### config.mk
export PLATFORM = asap7
export DESIGN_NAME = pmem_arbiter
export DESIGN_NICKNAME = d
export VERILOG_FILES = /design/src/rtl/rv32i_types.sv /design/src/rtl/pmem_arbiter_rr_picker.sv /design/src/rtl/pmem_arbiter.sv
export SDC_FILE = /design/constraint.sdc
export NUM_CORES = 1
export LEC_CHECK = 0
export ABC_AREA = 1
export BUFFER_PORTS_ARGS = -buffer_cell BUFx4_ASAP7_75t_R
export CAP_MARGIN = 40
export CELL_PAD_IN_SITES_DETAIL_PLACEMENT = 2
export CELL_PAD_IN_SITES_GLOBAL_PLACEMENT = 2
export CORE_AREA = 1 1 46.6 46.8
export CORNER = BC
export DETAILED_ROUTE_END_ITERATION = 6
export DIE_AREA = 0 0 47.6 47.8
export HOLD_SLACK_MARGIN = 8.0
export PLACE_DENSITY_LB_ADDON = 0.1
export SYNTH_ARGS = -nofsm -noshare
export SYNTH_HDL_FRONTEND = slang
export SYNTH_SLANG_ARGS = --single-unit
### constraint.sdc
# times in ps, capacitances in fF
create_clock -name clk -period 950 [get_ports clk]
set_input_delay 95 -clock clk [delete_from_list [all_inputs] [get_ports clk]]
set_output_delay 95 -clock clk [all_outputs]
set_load 2 [all_outputs]
### src/rtl/rv32i_types.sv
// ============================================================================
// Package     : rv32i_types
// Description : Shared types and constants for the memory-side blocks.
// Revision    : 1.0 - initial release
// ============================================================================
`default_nettype none

package rv32i_types;

  localparam int MAX_ARB_PORTS = 8;

  typedef enum logic {
    IDLE = 1'b0,
    BUSY = 1'b1
  } arb_state_e;

endpackage : rv32i_types

`default_nettype wire

### src/rtl/pmem_arbiter_rr_picker.sv
// ============================================================================
// Module      : rr_picker
// Description : Combinational port selector. Round-robin starting after
//               last_grant, or fixed highest-index priority when
//               PMEM_ARB_FIXED_PRIO_EN is defined.
// Revision    : 1.0 - initial release
// ============================================================================
`default_nettype none

module rr_picker #(
  parameter  int NUM_PORTS = 2,
  localparam int IDX_W     = $clog2(NUM_PORTS)
) (
  input  logic [NUM_PORTS-1:0] pending,
  input  logic [IDX_W-1:0]     last_grant,
  output logic                 valid,
  output logic [IDX_W-1:0]     grant
);

`ifdef PMEM_ARB_FIXED_PRIO_EN
  logic w_unused_last_grant;
  assign w_unused_last_grant = ^last_grant;

  // Ascending scan so the highest pending index is the last one written.
  always_comb begin
    valid = 1'b0;
    grant = '0;
    for (int i = 0; i < NUM_PORTS; i++) begin
      if (pending[IDX_W'(i)]) begin
        valid = 1'b1;
        grant = IDX_W'(i);
      end
    end
  end
`else
  logic [IDX_W-1:0] w_idx;

  // Descending offset scan so the nearest port after last_grant wins.
  always_comb begin
    valid = 1'b0;
    grant = '0;
    w_idx = '0;
    for (int k = NUM_PORTS; k >= 1; k--) begin
      w_idx = IDX_W'((int'(last_grant) + k) % NUM_PORTS);
      if (pending[w_idx]) begin
        valid = 1'b1;
        grant = w_idx;
      end
    end
  end
`endif

endmodule : rr_picker

`default_nettype wire

### src/rtl/pmem_arbiter.sv
// ============================================================================
// Module      : pmem_arbiter
// Description : Arbitrates NUM_PORTS cacheline requesters onto one physical
//               memory adapter. Define PMEM_ARB_FIXED_PRIO_EN for fixed
//               highest-index priority instead of round-robin.
// Revision    : 1.0 - initial release
// ============================================================================
`default_nettype none

module pmem_arbiter
  import rv32i_types::*;
#(
  parameter int NUM_PORTS = 2,
  parameter int LINE_W    = 256,
  parameter int ADDR_W    = 32
) (
  input  logic                             clk,
  input  logic                             rst,
  input  logic [NUM_PORTS-1:0]             req_read,
  input  logic [NUM_PORTS-1:0]             req_write,
  input  logic [NUM_PORTS-1:0][ADDR_W-1:0] req_addr,
  input  logic [NUM_PORTS-1:0][LINE_W-1:0] req_wdata,
  output logic [NUM_PORTS-1:0]             req_resp,
  output logic [LINE_W-1:0]                req_rdata,
  output logic                             pmem_read,
  output logic                             pmem_write,
  output logic [ADDR_W-1:0]                pmem_address,
  output logic [LINE_W-1:0]                pmem_wdata,
  input  logic [LINE_W-1:0]                pmem_rdata,
  input  logic                             pmem_resp
);

  localparam int IDX_W = $clog2(NUM_PORTS);

  if (NUM_PORTS < 2 || NUM_PORTS > MAX_ARB_PORTS) begin : g_num_ports_check
    $error("pmem_arbiter: NUM_PORTS out of range");
  end

  arb_state_e           r_state;
  logic [IDX_W-1:0]     r_grant;
  logic [IDX_W-1:0]     r_last_grant;
  logic [NUM_PORTS-1:0] w_pending;
  logic                 w_pick_valid;
  logic [IDX_W-1:0]     w_pick_idx;

  assign w_pending = req_read | req_write;

  rr_picker #(
    .NUM_PORTS (NUM_PORTS)
  ) u_picker (
    .pending    (w_pending),
    .last_grant (r_last_grant),
    .valid      (w_pick_valid),
    .grant      (w_pick_idx)
  );

  // pmem_read/pmem_write double as the latched op; address/wdata are the
  // latched payload, so the adapter only ever sees registered values.
  always_ff @(posedge clk or posedge rst) begin
    if (rst) begin
      r_state      <= IDLE;
      r_grant      <= '0;
      r_last_grant <= IDX_W'(NUM_PORTS - 1);
      pmem_read    <= 1'b0;
      pmem_write   <= 1'b0;
      pmem_address <= '0;
      pmem_wdata   <= '0;
    end else begin
      case (r_state)
        IDLE: begin
          if (w_pick_valid) begin
            r_state      <= BUSY;
            r_grant      <= w_pick_idx;
            r_last_grant <= w_pick_idx;
            pmem_address <= req_addr[w_pick_idx];
            pmem_wdata   <= req_wdata[w_pick_idx];
            pmem_write   <= req_write[w_pick_idx];
            pmem_read    <= ~req_write[w_pick_idx];
          end
        end
        BUSY: begin
          if (pmem_resp) begin
            r_state    <= IDLE;
            pmem_read  <= 1'b0;
            pmem_write <= 1'b0;
          end
        end
        default: r_state <= IDLE;
      endcase
    end
  end

  always_comb begin
    req_resp = '0;
    if (r_state == BUSY && pmem_resp) begin
      req_resp[r_grant] = 1'b1;
    end
  end

  assign req_rdata = pmem_rdata;

endmodule : pmem_arbiter

`default_nettype wire

==> reports/results.tsv, run 1 <==
stage	metric	value	unit
setup_path	startpoint_type	primary input	
logic_synthesis	synth_top_area_cell	DFFASRHQNx1	
timing	rsz0062_at_grt	false	
placed_design	dpl.hpwl	10800	um
global_route	grt_pass1_wl	19000	um
setup_path	critical_path_buf_inv_count	6	
logic_synthesis	synth_warnings	1	
cts	insertion_delay	70	ps
detailed_routing	antenna_left	0	
timing	finalCritPeriodShare	0.432	
setup_path	crit_family	buffers and inverters	
hold_path	hp-class	flop to flop	
timing	finalHoldViolations	0	
logic_synthesis	ys_seq_area_frac	0.352	
global_route	grt_pass1_vias	25000	
finish	n_fill_cell	10100	
hold_path	hp-start	r_last_grant	
global_route	gr-total-overflow	0	
logic_synthesis	synth_top_area_share	0.352	
detailed_routing	drc	0	
finish	fin_nets	4414	
logic_synthesis	syn_inst	2758	
cts	cts_setup_buffers	0	
finish	antenna_cells	0	
cts	ctsResizeCount	0	
floorplanning	io_pins	1387	
floorplanning	start_util	0.152	
global_route	grt_max_degree	89	
setup_path	critical_path_arrival	463	ps
detailed_routing	viasPerCell	6.19	
global_route	grt_usage	0.0721	
floorplanning	fp.dieW	47.6	um
detailed_routing	wl_per_cell	3.48	um
detailed_routing	vias	24800	
status	status	complete, no violations	
setup_path	critPathMaxStageDelay	54	ps
setup_path	crit_required	1003	ps
setup_path	r2r_start	r_last_grant	
setup_path	crit_path_end_kind	flop	
setup_path	path_class	primary input to flop	
cts	cts.sinks	293	
cts	root_buffer	BUFx16f	
timing	slew_headroom	0.153	
cts	cts_hold_buffers	0	
hold_path	hold_depth	1	
floorplanning	design.die.area	0.00228	mm^2
power_and_ir_drop	leakagePower	213	nW
timing	tightest_slew	271	ps
finish	drive_gt1_frac	0.268	
finish	final_core_util	0.200	
timing	finalSetupTns	0	ps
power_and_ir_drop	powerDensity	9130	mW/mm^2
timing	final.min_clock_period	410	ps
logic_synthesis	netlist_top_cells_area	DFFASRHQNx1 35%, AOI21x1 21%, NOR2x1 16%	
timing	clock_skew	8.64	ps
cts	cts_max_level	1	
detailed_routing	wirelength	14000	um
hold_path	whs_endpoint	r_last_grant	
timing	fmax	2440	MHz
setup_path	rr_worst_depth	10	
run	maxCapViolations	0	
detailed_routing	firstDrtPassIters	4	
cts	clkTransAtPathRegs	12	ps
cts	cts-buffers-inserted	22	
cts	cts_tree	built	
logic_synthesis	synth_area_per_cell	0.114	um^2
timing	setup_viol	0	
floorplanning	die_y	47.8	um
floorplanning	rows	169	
logic_synthesis	synth_seq_cells	293	
floorplanning	design.core.area	0.00208	mm^2
setup_path	reg2reg_to	pmem_wdata[103]	
setup_path	cp_max_fo	42	
detailed_routing	drt_iter0_drc	148	
timing	final-max-slew-violation-count	0	
cts	ctsLongestPathBuffers	3	
power_and_ir_drop	max-vdd-ir-drop	2480	uV
setup_path	path_cells	BUFx4 -> NOR2x1 -> INVx3 -> BUFx6f -> BUFx16f -> BUFx3 -> BUFx16f -> AOI21x1 -> NOR2x1 -> AOI21x1	
setup_path	rrSetupSlack	565	ps
setup_path	cpMaxStageDelayCell	BUFx3	
placed_design	gp_congestion	0.553	
logic_synthesis	yosysUniqueCellTypes	17	
logic_synthesis	synth_area	315	um^2
finish	syn_to_final_growth	31.8	%
placed_design	io_buffers	874	
cells in the mapped netlist:
library cell / n
INVx1: 585
AOI21x1: 578
BUFx12f: 11
BUFx6f: 2
NAND2x1: 292
INVx2: 1
BUFx4f: 1
AND2x2: 2
BUFx2: 335
DFFASRHQNx1: 293
BUFx3: 68
AND3x1: 2
OAI21x1: 4
TIEHIx1: 1
OA21x2: 1
AO21x1: 2
NOR2x1: 580
sequential cells by signal, summed over array words and instances, names as in the netlist:
name / count
r_grant: 1
pmem_wdata: 256
pmem_address: 32
pmem_write: 1
r_last_grant: 1
pmem_read: 1
r_state: 1
stage by stage:
step,total power [mW],hold slack (ps),worst slack [ps],instances,area [um^2]
floorplan,2.54,37.0,98.7,3050,328
global placement,3.29,39.8,526,3961,400
detailed placement,3.29,39.4,503,3973,403
CTS,3.88,19.4,579,4013,415
global route,4.01,30.2,519,4014,416
finish,3.79,40.2,540,4014,416
cells by family after synthesis:
group	count (synthesis)	share of synthesized area
buffers and inverters	1003	0.188
and+or+nand+nor	876	0.243
AOI/OAI and AO/OA	585	0.216
DFF	293	0.352
other	1	0.000139
worst max path at each step:
| stage | start | to | slack [ps] | depth (start not counted) |
|---|---|---|---|---|
| global route | r_state | pmem_wdata[132] | 519 | 6 |
| finish | req_write[1] | pmem_wdata[99] | 540 | 10 |
| detailed placement | req_write[1] | pmem_wdata[99] | 503 | 9 |
| CTS | r_last_grant | pmem_wdata[144] | 579 | 10 |
| floorplan | rst | r_last_grant | 99 | 1 |
| global placement | req_write[0] | pmem_wdata[105] | 526 | 8 |
final cells by class:
cell class | count | area, um^2 | area share
clock inverter | 4 | 0.306 | 0.000737
tap | 423 | 12.3 | 0.0297
timing repair buffer | 918 | 96.8 | 0.233
sequential | 293 | 111 | 0.267
inverter | 586 | 25.8 | 0.0620
tie | 293 | 12.8 | 0.0308
multi-input combinational | 1461 | 145 | 0.349
clock buffer | 36 | 11.5 | 0.0277
cells in the final DEF, fill, tap and decap left out, drive strengths merged:
cell / count
OA21: 1
TIEHI: 293
AND3: 2
INV: 590
BUF: 954
OAI21: 4
NAND2: 292
AND2: 2
DFFASRHQN: 293
AO21: 2
AOI21: 578
NOR2: 580
per-layer routing:
metal	vias up	wire, um	GRT usage
M3	1316	5580	0.125
M2	13200	4740	0.135
M1	9212	-	-
M6	20	126	0.00654
M5	166	1830	0.0513
M4	888	1680	0.0449
M7	-	24	0.000706
where the power goes:
part,leakage (nW),switching [mW],internal (mW)
clock,11.8,0.207,0.358
combinational,165,1.32,0.981
sequential,35.6,0.0696,0.852
total,213,1.60,2.19
Power figures use the tool's default switching activity.
==> inputs of run 2 (changes only) <==
ABC_AREA = 0   (was 1)
CORE_AREA = 1 1 45.8 46   (was 1 1 46.6 46.8)
DIE_AREA = 0 0 46.8 47   (was 0 0 47.6 47.8)
clock period = 380 ps   (was 950 ps; I/O delays follow)
==> run 2 against run 1 <==
Net effect:
- count of clock-buffer cells in the layout down 3
- cell count up 14%
- clock power rose to 2.5 times the previous value
- first-iteration DRC count up 120%
- critical endpoint is now pmem_wdata[36]
- largest cell class is now buffers
- largest power group unchanged
- highest routed layer unchanged
==> reports/results.tsv, run 2 <==
stage	metric	value	unit	change
finish	area.sequential	111	um^2	unchanged
placed_design	dp_cells	3132		-21%
logic_synthesis	synth_area	260	um^2	-18%
floorplanning	design.die.area	0.00220	mm^2	-3.3%
timing	final.min_clock_period	370	ps	
logic_synthesis	synthArstFlopShare	1.00		unchanged
detailed_routing	viasPerCell	5.98		-3.3%
setup_path	crit_path_end_kind	flop		
timing	fin_ws	10.4	ps	-529 ps
global_route	grt_usage	0.0683		-0.00378
logic_synthesis	synth_seq_cells	293		unchanged
cts	root_buffer	BUFx16f		
floorplanning	start_util	0.130		-0.0222
detailed_routing	antenna_left	0		unchanged
finish	largest_register_ffs	256		unchanged
detailed_routing	wl_per_cell	2.89	um	-17%
global_route	grt_max_degree	91		+2.2%
setup_path	cp-endpoint	pmem_wdata[36]		
finish	top_regs	pmem_wdata: 256 flops, pmem_address: 32 flops		
detailed_routing	drc	0		unchanged
detailed_routing	m2_length	5070	um	+7.0%
floorplanning	rows	166		-1.8%
setup_path	r2r_start	r_state		
global_route	grt_pass1_vias	24400		-2.6%
setup_path	crit_start	r_state		
placed_design	dpl.hpwl	10100	um	-5.9%
logic_synthesis	yosysMostFrequentCell	INVx1		
detailed_routing	wl_m3	5670	um	+1.5%
logic_synthesis	synth_top_area_share	0.427		+0.0750
cts	cts_tree	built		
finish	drive_gt1_frac	0.580		+0.311
floorplanning	design.core.area	0.00201	mm^2	-3.4%
timing	tightest_slew	247	ps	-23.6 ps
timing	finalCritPeriodShare	0.973		
logic_synthesis	synth_top_area_cell	DFFASRHQNx1		
setup_path	rr_worst_depth	8		-2
setup_path	critical_path_arrival	434	ps	-29 ps
finish	syn_to_final_growth	79.1	%	
power_and_ir_drop	leakagePower	247	nW	+16%
finish	final_cell_area	465	um^2	+12%
power_and_ir_drop	powerDensity	22000	mW/mm^2	+140%
cts	cts.sinks	293		unchanged
timing	finalSetupTns	0	ps	unchanged
detailed_routing	top_layer	M7		
finish	final_cell_mix	1401 x BUFx2, 874 x BUFx4, 294 x INVx1		
cts	ctsResizeCount	0		unchanged
finish	largest-register	pmem_wdata		
detailed_routing	drt_iter0_drc	322		+120%
setup_path	reg2reg_to	pmem_wdata[36]		
setup_path	crit_required	444	ps	-558 ps
cts	cts-buffers-inserted	23		+4.5%
logic_synthesis	yosysUniqueCellTypes	21		+4
cts	clkTransAtPathRegs	12	ps	about the same
timing	final-max-slew-violation-count	0		unchanged
timing	setup_viol	0		unchanged
setup_path	startpoint_type	flop		
cts	ctsLongestPathBuffers	3		unchanged
timing	fmax	2710	MHz	
finish	multiInputGateArea	103	um^2	-29%
detailed_routing	wl_m4	1510	um	-10%
logic_synthesis	synth_area_per_cell	0.140	um^2	+22%
finish	n_fill_cell	10500		+3.2%
timing	finalHoldViolations	0		unchanged
logic_synthesis	synth_flop_cell	DFFASRHQNx1		
floorplanning	fp.dieW	46.8	um	-1.7%
floorplanning	io_pins	1387		unchanged
detailed_routing	vias	27300		+10%
cts	insertion_delay	72	ps	+2 ps
global_route	gr-total-overflow	0		unchanged
setup_path	critical_path_buf_inv_count	5		-1
finish	fin_nets	4978		+13%
placed_design	dpl_cell_area	351	um^2	-13%
timing	rsz0062_at_grt	false		
power_and_ir_drop	power	10.2	mW	+170%
placed_design	io_buffers	874		unchanged
setup_path	critPathMaxStageDelay	51	ps	-3 ps
setup_path	path_depth	8		-2
setup_path	rrSetupSlack	10	ps	-554 ps
setup_path	path_cells	INVx2 -> AO21x2 -> BUFx24 -> BUFx24 -> AOI21x1 -> BUFx2 -> AOI22x1 -> BUFx2		
timing	slew_headroom	0.227		+0.0737
setup_path	path_class	flop to flop		
hold_path	hp-class	primary input to flop		
setup_path	cp_max_fo	73		+74%
detailed_routing	wirelength	13200	um	-5.6%
status	status	complete, no violations		
floorplanning	die_y	47	um	-1.7%
logic_synthesis	syn_inst	1858		-33%
finish	antenna_cells	0		unchanged
setup_path	crit_family	buffers and inverters		
timing	clock_skew	9.96	ps	+1.32 ps
logic_synthesis	ys_seq_area_frac	0.427		+0.0750
cts	cts_max_level	1		unchanged
run	maxCapViolations	0		unchanged
detailed_routing	firstDrtPassIters	5		+1
placed_design	dp_slack	101	ps	-402 ps
logic_synthesis	synth_common_cells	295 x INVx1, 293 x DFFASRHQNx1, 291 x AOI21x1, 288 x AOI22x1, 278 x NAND2x1		
placed_design	gp_congestion	0.566		+2.3%
finish	final_common_cell	BUFx2		
power_and_ir_drop	max-vdd-ir-drop	5240	uV	+110%
global_route	grt_pass1_wl	17700	um	-6.7%
logic_synthesis	synth_warnings	1		unchanged
finish	instances_no_fill	4570		+14%
setup_path	cpMaxStageDelayCell	DFFASRHQNx1		
logic_synthesis	netlist_top_cells_area	DFFASRHQNx1 43%, AOI22x1 16%, AOI21x1 13%		
[run 2: cell count changes in the layout (fill, tap and decap cells not counted), sizes merged, moves of 2 or more]
cell,change
AND2,-2
OA211,+2
BUF,+1428
OAI21,-3
AO21,+4
NOR2,-577
NAND2,-4
INV,-288
AOI22,+288
AOI21,-287
[run 2: worst min path at each step]
stage,startpoint,endpoint,slack [ps],cells past startpoint
after floorplan,pmem_resp,r_state,34,1
after global placement,pmem_wdata[151],pmem_wdata[151],38,1
after detailed placement,pmem_wdata[243],pmem_wdata[243],38,1
after CTS,req_wdata[46],pmem_wdata[46],-29,4
after global routing,req_wdata[163],pmem_wdata[163],3,4
final,req_wdata[163],pmem_wdata[163],7,4
[run 2: final cells by class]
| type | instances | share of cell area |
|---|---|---|
| multi-input combinational | 883 | 0.222 |
| clock inverter | 7 | 0.00182 |
| inverter | 296 | 0.0280 |
| sequential | 293 | 0.239 |
| clock buffer | 33 | 0.0242 |
| tie | 293 | 0.0275 |
| timing repair buffer | 2349 | 0.432 |
| tap | 416 | 0.0261 |
[run 2: metrics by stage]
| step | hold WS [ps] | utilization |
|---|---|---|
| 2_1_floorplan | 33.7 | - |
| 3_3_place_gp | 38.1 | 0.175 |
| 3_5_place_dp | 38.4 | 0.175 |
| 4_1_cts | -28.8 | 0.204 |
| 5_1_grt | 3.08 | 0.232 |
| 6_report | 7.00 | 0.232 |
[run 2: cells by family after synthesis]
group / share of synthesized area
simple gates: 0.101
compound gates: 0.296
flops: 0.427
other cells: 0.000168
buf+inv: 0.175
[run 2: metal layers]
layer / GRT usage / vias up
M7: 0 / -
M6: 0.00748 / 12
M5: 0.0291 / 198
M4: 0.0520 / 773
M3: 0.119 / 1510
M2: 0.135 / 14800
M1: - / 10100
[run 2: tightest hold or removal path: stages]
cell and delay, ps:
BUFx4 16, NAND2x1 10, AOI22x1 7, BUFx2 13
[run 2: what timing repair did]
action	4_1_cts	5_1_grt
hold endpoints to repair	330	289
hold buffers	635	762
setup buffers	0	0
[run 2: power breakdown]
group	switching (mW)	internal [mW]	total (mW)	leakage (nW)
logic	2.98	3.18	6.16	199
registers	0.498	2.14	2.64	35.6
clock network	0.527	0.896	1.42	12.0
total	4.00	6.22	10.2	247
